===== src/rtl/mdu_pkg.sv =====
`default_nettype none
// ============================================================================
//  Module   : mdu_pkg
//  Brief    : Unit indices, default latencies and unit-index width helper
//  Revision : 1.0
// ============================================================================
package mdu_pkg;

   localparam int UNIT_MUL      = 0;
   localparam int UNIT_DIV      = 1;
   localparam int DEF_FIXED_LAT = 4;
   localparam int DEF_MAX_LAT   = 40;

   // A single unit still needs a one-bit index.
   function automatic int unit_w(input int n);
      return (n <= 2) ? 1 : $clog2(n);
   endfunction

endpackage
`default_nettype wire


===== src/rtl/mdu_age_counter.sv =====
`default_nettype none
// ============================================================================
//  Module   : mdu_age_counter
//  Brief    : Saturating age of the outstanding op with latency/watchdog taps
//  Revision : 1.0
// ============================================================================
module mdu_age_counter #(
   parameter int FIXED_LAT = 4,
   parameter int MAX_LAT   = 40
) (
   input  logic clk,
   input  logic resetn,
   input  logic clear,
   input  logic enable,
   output logic at_fixed,
   output logic at_max
);

   localparam int AW = $clog2(MAX_LAT + 1);

   logic [AW-1:0] age_q;
   logic [AW-1:0] age_d;

   always_comb begin
      age_d = age_q;
      if (clear) begin
         age_d = '0;
      end else if (enable && (age_q != AW'(MAX_LAT))) begin
         age_d = age_q + AW'(1);
      end
   end

   always_ff @(posedge clk or negedge resetn) begin
      if (!resetn) begin
         age_q <= '0;
      end else begin
         age_q <= age_d;
      end
   end

   assign at_fixed = (age_q == AW'(FIXED_LAT - 1));
   assign at_max   = (age_q == AW'(MAX_LAT));

endmodule
`default_nettype wire


===== src/rtl/mdu_scoreboard.sv =====
`default_nettype none
// ============================================================================
//  Module   : mdu_scoreboard
//  Brief    : Tracks the single outstanding HI/LO-producing op, stalls decode
//  Revision : 1.0
// ============================================================================
module mdu_scoreboard
   import mdu_pkg::*;
#(
   parameter int                        NUM_UNITS  = 2,
   parameter logic [NUM_UNITS-1:0]      FIXED_MASK = 2'b01,
   parameter int                        FIXED_LAT  = DEF_FIXED_LAT,
   parameter int                        MAX_LAT    = DEF_MAX_LAT
) (
   input  logic                         clk,
   input  logic                         resetn,
   input  logic                         issue_valid,
   input  logic [unit_w(NUM_UNITS)-1:0] issue_unit,
   input  logic                         hilo_access,
   input  logic [NUM_UNITS-1:0]         complete,
   input  logic                         flush,
   output logic                         stall,
   output logic                         issue_accept,
   output logic [NUM_UNITS-1:0]         busy,
   output logic                         hilo_we,
   output logic [unit_w(NUM_UNITS)-1:0] hilo_sel,
   output logic [NUM_UNITS-1:0]         abort,
   output logic                         timeout_err
);

   localparam int UW = unit_w(NUM_UNITS);

   logic [NUM_UNITS-1:0] busy_q,    busy_d;
   logic [UW-1:0]        sel_q,     sel_d;
   logic                 timeout_q, timeout_d;

   logic any_busy;
   logic cur_fixed;
   logic done_now;
   logic watchdog;
   logic kill;
   logic unit_ok;
   logic at_fixed;
   logic at_max;

   // While busy, sel_q always names the busy unit, so it doubles as its index.
   assign any_busy  = |busy_q;
   assign cur_fixed = FIXED_MASK[sel_q];
   assign done_now  = any_busy & (cur_fixed ? at_fixed : complete[sel_q]);
   assign watchdog  = any_busy & ~cur_fixed & at_max & ~complete[sel_q];
   assign kill      = any_busy & ~done_now & (flush | watchdog);
   assign unit_ok   = (32'(issue_unit) < NUM_UNITS);

   assign stall        = ~flush & ((hilo_access & any_busy) |
                                   (issue_valid & any_busy & ~done_now));
   assign issue_accept = issue_valid & ~flush & ~stall & unit_ok;
   assign hilo_we      = done_now;
   assign abort        = busy_q & {NUM_UNITS{kill}};

   always_comb begin
      busy_d    = busy_q;
      sel_d     = sel_q;
      timeout_d = timeout_q | watchdog;
      if (issue_accept) begin
         busy_d = NUM_UNITS'(1) << issue_unit;
         sel_d  = issue_unit;
      end else if (done_now || kill) begin
         busy_d = '0;
      end
   end

   always_ff @(posedge clk or negedge resetn) begin
      if (!resetn) begin
         busy_q    <= '0;
         sel_q     <= '0;
         timeout_q <= 1'b0;
      end else begin
         busy_q    <= busy_d;
         sel_q     <= sel_d;
         timeout_q <= timeout_d;
      end
   end

   mdu_age_counter #(
      .FIXED_LAT (FIXED_LAT),
      .MAX_LAT   (MAX_LAT)
   ) u_age (
      .clk      (clk),
      .resetn   (resetn),
      .clear    (issue_accept),
      .enable   (any_busy & ~done_now),
      .at_fixed (at_fixed),
      .at_max   (at_max)
   );

   assign busy        = busy_q;
   assign hilo_sel    = sel_q;
   assign timeout_err = timeout_q;

endmodule
`default_nettype wire


===== config.mk =====
export PLATFORM = ihp-sg13g2
export DESIGN_NAME = mdu_scoreboard
export DESIGN_NICKNAME = d
export VERILOG_FILES = /design/src/rtl/mdu_pkg.sv /design/src/rtl/mdu_age_counter.sv /design/src/rtl/mdu_scoreboard.sv
export SDC_FILE = /design/constraint.sdc
export NUM_CORES = 1
export LEC_CHECK = 0
export BUFFER_PORTS_ARGS = -buffer_cell sg13g2_buf_2
export CORE_AREA = 30 30 93 96
export CTS_CLUSTER_SIZE = 5
export DETAILED_ROUTE_END_ITERATION = 6
export DIE_AREA = 0 0 123 126
export PLACE_DENSITY = 0.58
export SLEW_MARGIN = 20
export SYNTH_ARGS = -nofsm -noshare
export SYNTH_HDL_FRONTEND = slang
export SYNTH_SLANG_ARGS = --single-unit

===== constraint.sdc =====
create_clock -name clk -period 1.8 [get_ports clk]
set_clock_uncertainty 0.15 [all_clocks]
set_input_delay 0.09 -clock clk [delete_from_list [all_inputs] [get_ports clk]]
set_output_delay 0.09 -clock clk [all_outputs]
set_load 0.01 [all_outputs]

==> Word-level counts from Yosys, hierarchy flattened <==
Cells that the tools add are included.
{ "op_classes": {"addsub": 1, "magnitude_cmp": 1, "n_eq_ne": 3, "shift": 1, "n_mux": 9, "bitwise": 21, "reduce_logical": 5} }
{ "op_table": {"columns": ["cell", "count"], "rows": [
  ["$and 1x1->1", 12],
  ["$mux 6", 2],
  ["$add 6x1->6 const B", 1],
  ["$eq 6x2->1 const B", 1],
  ["$eq 6x6->1 const B", 1],
  ["$ne 6x6->1 const B", 1],
  ["$mux 1", 5],
  ["$not 1->1", 5],
  ["$mux 2", 2],
  ["$reduce_bool 2->1", 2],
  ["$or 1x1->1", 3],
  ["$and 2x2->2", 1],
  ["$lt 1x2->1 const B", 1],
  ["$reduce_or 2->1", 1],
  ["$shl 1x1->2 const A", 1],
  ["$logic_and 1x1->1", 1],
  ["$logic_or 1x1->1", 1]
]} }
{ "totals": {"regBits": 10, "inputBits": 8} }

==> Longest topological paths before layout <==
Gate-level depths: netlist of the first run.
{ "depth": {"word_depth": 11, "mapped_depth": 5} }

==> Hierarchy <==
From an unflattened synthesis of the first run, not the netlist that was laid out.
{ "unflattened": {"hier_cells": 63, "area_unflattened_um2": 1030.5} }
{ "by_module_without_submodules": {"columns": ["module", "instances", "cells_each", "area_per_inst_um2", "seq_area_each_um2"], "rows": [
  ["mdu_age_counter", 1, 32, 560.6, 293.9],
  ["mdu_scoreboard", 1, 31, 469.9, 196.0]
]} }

==> Least setup slack after synthesis of the first run <==
Ideal clock, no wire load.
{ "synth_timing": {"path_kind": "flip-flop to flip-flop", "startpoint": "register u_age.age_q[4]", "endpoint": "register sel_q, in the netlist hilo_sel", "t_arrival_ns": 0.960, "slack_ns": 0.566, "path_stages_with_launch": 5, "path_buffers": 0, "synth_period_minus_slack_ns": 1.234, "cell_sequence": "dfrbpq_1 or4_1 or4_1 a21oi_2 mux2_2"} }
{ "synth_between": {"elab_chain_len": 9} }
{ "synth_rtl": {"columns": ["element", "line", "text"], "rows": [
  ["from (decl)", "mdu_age_counter.sv:21", "logic [AW-1:0] age_q;"],
  ["from (signal assigned)", "mdu_age_counter.sv:37", "age_q <= age_d;"],
  ["$eq 6x2->1", "mdu_age_counter.sv:41", "assign at_fixed = (age_q == AW'(FIXED_LAT - 1));"],
  ["$mux 1", "mdu_scoreboard.sv:49", "assign done_now = any_busy & (cur_fixed ? at_fixed : complete[sel_q]);"],
  ["$and 1x1->1", "mdu_scoreboard.sv:49", null],
  ["$not 1->1", "mdu_scoreboard.sv:55", "(issue_valid & any_busy & ~done_now));"],
  ["$and 1x1->1", "mdu_scoreboard.sv:55", null],
  ["$or 1x1->1", "mdu_scoreboard.sv:54", "assign stall = ~flush & ((hilo_access & any_busy) |"],
  ["$and 1x1->1", "mdu_scoreboard.sv:54", null],
  ["$not 1->1", "mdu_scoreboard.sv:56", "assign issue_accept = issue_valid & ~flush & ~stall & unit_ok;"],
  ["$and 1x1->1", "mdu_scoreboard.sv:56", null],
  ["named net issue_accept", "mdu_scoreboard.sv:23", "output logic issue_accept,"],
  ["to (signal assigned)", "mdu_scoreboard.sv:79", "sel_q <= sel_d;"],
  ["to (decl)", "mdu_scoreboard.sv:34", "logic [UW-1:0] sel_q, sel_d;"]
]} }
The timed path passes the listed nets, and every way through them passes these cells.
A chain may end at the register's enable or synchronous reset.

==> Worst setup path in the final report of the first run <==
{ "layout_timing": {"startpoint": "register u_age.age_q[4]", "endpoint": "output stall"} }
{ "layout_between": {"elab_chain_len": 7} }
{ "layout_rtl": {"columns": ["element", "line", "text"], "rows": [
  ["$eq 6x2->1", "mdu_age_counter.sv:41", null],
  ["$mux 1", "mdu_scoreboard.sv:49", null],
  ["$and 1x1->1", "mdu_scoreboard.sv:49", null],
  ["$not 1->1", "mdu_scoreboard.sv:55", null],
  ["$and 1x1->1", "mdu_scoreboard.sv:55", null],
  ["$or 1x1->1", "mdu_scoreboard.sv:54", null],
  ["$and 1x1->1", "mdu_scoreboard.sv:54", null],
  ["to (decl)", "mdu_scoreboard.sv:22", "output logic stall,"]
]} }
Every way passes these cells.

==> impl_metrics.env, run 1 <==
export IMPL_dp_cells=84
export IMPL_synth_cell_types=22
export IMPL_viasPerCell=5.82
export IMPL_core_sq_um=4010
export IMPL_startpoint="u_age.age_q[4]"
export IMPL_finalHoldViolCount=0
export IMPL_outcome="finished, final reports clean"
export IMPL_synth_seq_cells=10
export IMPL_tritoncts="done"
export IMPL_drc=0
export IMPL_slew_headroom=0.847
export IMPL_taps=0
export IMPL_hold_buffers=2
export IMPL_drv_fanout=0
export IMPL_endpoint_kind="output port"
export IMPL_finalSetupViolations=0
export IMPL_rsz0062_at_grt="false"
export IMPL_top_layer="Metal4"
export IMPL_grt_max_degree=8
export IMPL_yosys_area_top_type="dfrbpq_1"
export IMPL_clock_path_buffers=2
export IMPL_synth_area_top_cells="dfrbpq_1 (47%), nor2_1 (4.8%), and2_1 (4.3%)"
export IMPL_reg2reg_to="busy[0]"
export IMPL_post_route_min_period_ns=1.48
export IMPL_r2r_start="u_age.age_q[4]"
export IMPL_placed_area_sq_um=1210
export IMPL_slowest_stage="nor3_1"
export IMPL_grt_overflow=0
export IMPL_syn2layout_area_growth_pct=20.7
export IMPL_n_antenna_cell=0
export IMPL_nNetsFinal=99
export IMPL_place_port_buffers=15
export IMPL_cp_endpoint="stall"
export IMPL_ff2ff_setup_slack_ns=0.50
export IMPL_power_density_nw_per_um2=446
export IMPL_postCtsResizedCells=0
export IMPL_numCtsBuffers=3
export IMPL_worstPathMaxFanout=5
export IMPL_multi_input_area_sq_um=557
export IMPL_min_path_type="in2reg"
export IMPL_grt_pass1_wl_mm=3.38
export IMPL_wl_metal3_mm=1.11
export IMPL_tightest_slew_ns=0.384
export IMPL_cts_sinks=10
export IMPL_die_w_um=123
export IMPL_crit_chain="or4_1 > nor3_1 > a21oi_1 > a21oi_1 > nor3_1 > buf_2"
export IMPL_cap_violations=0
export IMPL_fmax_mhz=674
export IMPL_yosysMostFrequentCell="dfrbpq_1"
export IMPL_route_metal4_wl_um=7
export IMPL_cts_setup_buffers=0
export IMPL_routabilityCongestion=0.518
export IMPL_ir_drop_mv=1.38
export IMPL_drt_metal2_wl_mm=1.02
export IMPL_grt_pass1_vias=563
export IMPL_die_area_sq_um=15500
export IMPL_total_power_w=0.000566
export IMPL_stdcell_count=89
export IMPL_firstDrtPassIters=4
export IMPL_p_leak_nw=174
export IMPL_crit_required_ns=1.56
export IMPL_clkTransAtPathRegs_ns=0.06
export IMPL_synth_cells=66
export IMPL_synth_top_area_share=0.466
export IMPL_htree_levels=1
export IMPL_syn_avg_cell_area_sq_um=15.9
export IMPL_clock_latency_ns=0.16
export IMPL_fin_area_sq_um=1270
export IMPL_holdWs_ns=0.0484
export IMPL_fp_dieH_um=126
export IMPL_antenna_found_initial=0
export IMPL_max_stage_delay_ns=0.28
export IMPL_period_share=0.824
export IMPL_cts_root_buf="buf_2"
export IMPL_worstRegToRegCells=5
export IMPL_num_rows=17
export IMPL_synth_ff_type="dfrbpq_1"
export IMPL_yosys_warnings=1
export IMPL_wl_per_cell_um=24.0
export IMPL_seq_area_frac_synth=0.466
export IMPL_critPathLaunchType="flop"
export IMPL_drt_iter0_markers=24
export IMPL_ys_top_cells_by_count="dfrbpq_1 (10), nor2_1 (7), nand2_1 (6)"
export IMPL_vias=518
export IMPL_finalWirelength_mm=2.14
export IMPL_regArea_sq_um=490
export IMPL_fillerInstances=281
export IMPL_ios=17
export IMPL_crit_type="reg2out"
export IMPL_worstPathArrival_ns=1.24
export IMPL_track_usage=0.0199
export IMPL_drtAntennaViolNets=0
export IMPL_report_final_slew_viol_count=0
export IMPL_syn_nets=74
export IMPL_dpl_hpwl_mm=1.77
export IMPL_drive_gt1_frac=0.247
export IMPL_synth_area_sq_um=1050
export IMPL_start_util=0.262
export IMPL_setup_tns_ns=0
==> power breakdown <==
part	total (W)	internal, W	switching [W]
sequential	0.000367	0.000344	0.0000237
clock	0.0000791	0.0000332	0.0000457
combinational	0.000120	0.0000599	0.0000598
total	0.000566	0.000437	0.000129
==> final cells by class <==
| type | count | share of cell area |
|---|---|---|
| repair buffers | 20 | 0.150 |
| flip-flops and latches | 10 | 0.386 |
| multi-input cells | 55 | 0.439 |
| inverters | 1 | 0.00429 |
| clock buffers | 3 | 0.0214 |
==> cells by family after synthesis <==
family          count (synthesis)  share of synthesized area
simple gates                   39                      0.343
compound gates                 10                     0.0983
flops                          10                      0.466
xor+xnor                        5                     0.0690
mux                             1                     0.0190
buf+inv                         1                    0.00517
==> worst min path at each step <==
stage | from | endpoint | slack (ns) | cells past startpoint
3_5_place_dp | timeout_err | timeout_err | 0.13 | 1
2_1_floorplan | resetn | busy[0] | 0.04 | 0
5_1_grt | flush | busy[0] | 0.04 | 3
4_1_cts | flush | busy[0] | 0.05 | 3
6_report | flush | busy[1] | 0.05 | 3
3_3_place_gp | timeout_err | timeout_err | 0.13 | 1
==> sequential cells by signal, indices dropped and copies added (netlist names) <==
signal       flops
timeout_err      1
u_age.age_q      6
busy             2
hilo_sel         1
==> worst max-delay path, delay by kind of cell, from the launching register on <==
family	cells	cell delay, ns
AND/OR/NAND/NOR	3	0.57
AO/OA/AOI/OAI	2	0.22
buffers and inverters	1	0.09
flip-flops	1	0.21
==> through the flow <==
step                 util  setup slack, ns
global placement    0.302            0.535
floorplan               -            0.566
detailed placement  0.302            0.518
CTS                 0.317            0.334
finish              0.317            0.317
global route        0.317            0.210
==> cells in the final DEF, fill, tap and decap left out <==
cell type | netlist | layout
buf_2 | 0 | 18
dfrbpq_1 | 10 | 10
nor2_1 | 7 | 7
nand2_1 | 6 | 6
and2_1 | 5 | 5
nand2b_1 | 4 | 4
nor3_1 | 4 | 4
a21oi_1 | 4 | 4
o21ai_1 | 3 | 3
xnor2_1 | 3 | 3
or4_1 | 3 | 3
buf_1 | 0 | 3
nand3_1 | 2 | 2
xor2_1 | 2 | 2
a21o_1 | 2 | 2
nor2b_1 | 2 | 2
or2_2 | 2 | 2
dlygate4sd3_1 | 0 | 2
and4_1 | 1 | 1
inv_1 | 1 | 1
mux2_2 | 1 | 1
or2_1 | 1 | 1
nand3b_1 | 1 | 1
a21oi_2 | 1 | 1
nor4_1 | 1 | 1
==> metal layers <==
metal   GRT usage  vias up
Metal4          0        0
Metal5          0        -
Metal2     0.0394      228
Metal3     0.0398        6
Metal1          -      284
Note: power is estimated with default switching activity, not from simulation.
==> run 2, diff against run 1 <==
clock period = 1.5 ns   (was 1.8 ns; I/O delays follow)
==> run 2 against run 1 <==
Compared with the run above:
- die area unchanged
- register-to-register slack worse by 0.25 ns
- core utilization up 0.41 points
- clock power up 19%
- combinational power up 21%
- sequential power up 21%
- first-iteration DRC count down 8.3%
- cell count up 1.1%
==> impl_metrics.env, run 2 (same netlist as run 1, synthesis figures left out) <==
export IMPL_endpoint_kind="output port"
export IMPL_cp_num_buf_inv=2
export IMPL_drive_gt1_frac=0.267
export IMPL_grt_pass1_vias=578
export IMPL_ff2ff_setup_slack_ns=0.25
export IMPL_fmax_mhz=713
export IMPL_rsz0062_at_grt="false"
export IMPL_drtAntennaViolNets=0
export IMPL_place_port_buffers=15
export IMPL_crit_family="simple AND/OR/NAND/NOR gates"
export IMPL_ir_drop_mv=2.56
export IMPL_slowest_stage="or4_1"
export IMPL_report_final_slew_viol_count=0
export IMPL_cts_setup_buffers=0
export IMPL_top_layer="Metal4"
export IMPL_ios=17
export IMPL_p_leak_nw=171
export IMPL_min_path_type="in2reg"
export IMPL_path_depth=5
export IMPL_grt_max_degree=8
export IMPL_fp_dieH_um=126
export IMPL_finalWirelength_mm=2.22
export IMPL_slew_headroom=0.888
export IMPL_die_w_um=123
export IMPL_cap_violations=0
export IMPL_layout_common_cells="buf_2 (19), dfrbpq_1 (10), nor2_1 (7)"
export IMPL_dpl_hpwl_mm=1.85
export IMPL_crit_type="reg2out"
export IMPL_period_share=0.935
export IMPL_outcome="finished, final reports clean"
export IMPL_max_stage_delay_ns=0.25
export IMPL_track_usage=0.0213
export IMPL_setup_tns_ns=0
export IMPL_clock_latency_ns=0.16
export IMPL_critPathLaunchType="flop"
export IMPL_worstPathArrival_ns=1.18
export IMPL_tightest_slew_ns=0.281
export IMPL_syn2layout_area_growth_pct=22.2
export IMPL_drv_fanout=0
export IMPL_tritoncts="done"
export IMPL_clock_path_buffers=2
export IMPL_r2r_start="u_age.age_q[4]"
export IMPL_viasPerCell=5.73
export IMPL_worstPathMaxFanout=6
export IMPL_start_util=0.262
export IMPL_finalSetupViolations=0
export IMPL_largest_reg_flops=6
export IMPL_n_antenna_cell=0
export IMPL_post_route_min_period_ns=1.40
export IMPL_clkTransAtPathRegs_ns=0.06
export IMPL_routabilityCongestion=0.519
export IMPL_layout_commonest_cell="buf_2"
export IMPL_nNetsFinal=100
export IMPL_worstRegToRegCells=4
export IMPL_core_sq_um=4010
export IMPL_grt_pass1_wl_mm=3.60
export IMPL_cp_endpoint="issue_accept"
export IMPL_firstDrtPassIters=3
export IMPL_fin_util=0.321
export IMPL_numCtsBuffers=3
export IMPL_route_metal4_wl_um=7
export IMPL_vias=516
export IMPL_htree_levels=1
export IMPL_startpoint="u_age.age_q[4]"
export IMPL_cts_root_buf="buf_2"
export IMPL_cts_sinks=10
export IMPL_reg2reg_to="hilo_sel"
export IMPL_crit_chain="or4_1 > or4_1 > a21oi_2 > buf_2 > buf_2"
export IMPL_num_rows=17
export IMPL_drt_metal2_wl_mm=1.06
export IMPL_die_area_sq_um=15500
export IMPL_top_register="u_age.age_q"
export IMPL_drc=0
export IMPL_antenna_found_initial=0
export IMPL_wl_metal3_mm=1.15
export IMPL_power_density_nw_per_um2=531
export IMPL_finalHoldViolCount=0
export IMPL_drt_iter0_markers=22
export IMPL_grt_overflow=0
export IMPL_crit_required_ns=1.27
export IMPL_taps=0
export IMPL_wl_per_cell_um=24.6
## run 2: worst reg2reg max path, stage by stage (launching register included)
cell and delay, ns:
dfrbpq_1 0.22, or4_1 0.25, or4_1 0.18, a21oi_2 0.13, mux2_2 0.20
## run 2: timing repair
| item | CTS | global route |
|---|---|---|
| hold buffers | 2 | 0 |
| endpoints found under the hold margin | 8 | 0 |
| setup endpoints to repair | 0 | 3 |
| resized for setup | 0 | 2 |
## run 2: routing by layer
metal / vias up / track usage
Metal1: 284 / -
Metal2: 230 / 0.0439
Metal3: 2 / 0.0412
Metal4: 0 / 0
Metal5: - / 0
## run 2: worst min-delay path by stage
stage                           start           to  slack [ns]  cells after the start
after global routing      complete[1]  timeout_err        0.04                      4
after floorplan                resetn      busy[0]        0.02                      0
after global placement    timeout_err  timeout_err        0.13                      1
final                     complete[1]  timeout_err        0.03                      4
after detailed placement   issue_unit      busy[0]        0.13                      3
after CTS                       flush      busy[0]        0.03                      3
## run 2: cell type report
class,instances,area (sq um)
Timing Repair Buffer,21,200
Sequential cell,10,490
Multi-Input combinational cell,55,564
Fill cell,285,2720
Inverter,1,5.44
Clock buffer,3,27.2
## run 2: report_power, final
group | internal [W] | switching (W)
Combinational | 0.0000728 | 0.0000727
Clock | 0.0000398 | 0.0000544
Sequential | 0.000412 | 0.0000302
Total | 0.000525 | 0.000157
## run 2: through the flow
stage          hold WS, ns  setup slack (ns)  instances  area (sq um)  power [W]
2_1_floorplan       0.0220             0.266         66          1050   0.000533
4_1_cts             0.0297            0.0369         90          1280   0.000688
5_1_grt             0.0364            0.0147         90          1290   0.000720
6_report            0.0296            0.0981         90          1290   0.000683
3_5_place_dp         0.129             0.233         85          1220   0.000590
3_3_place_gp         0.126             0.250         85          1220   0.000586
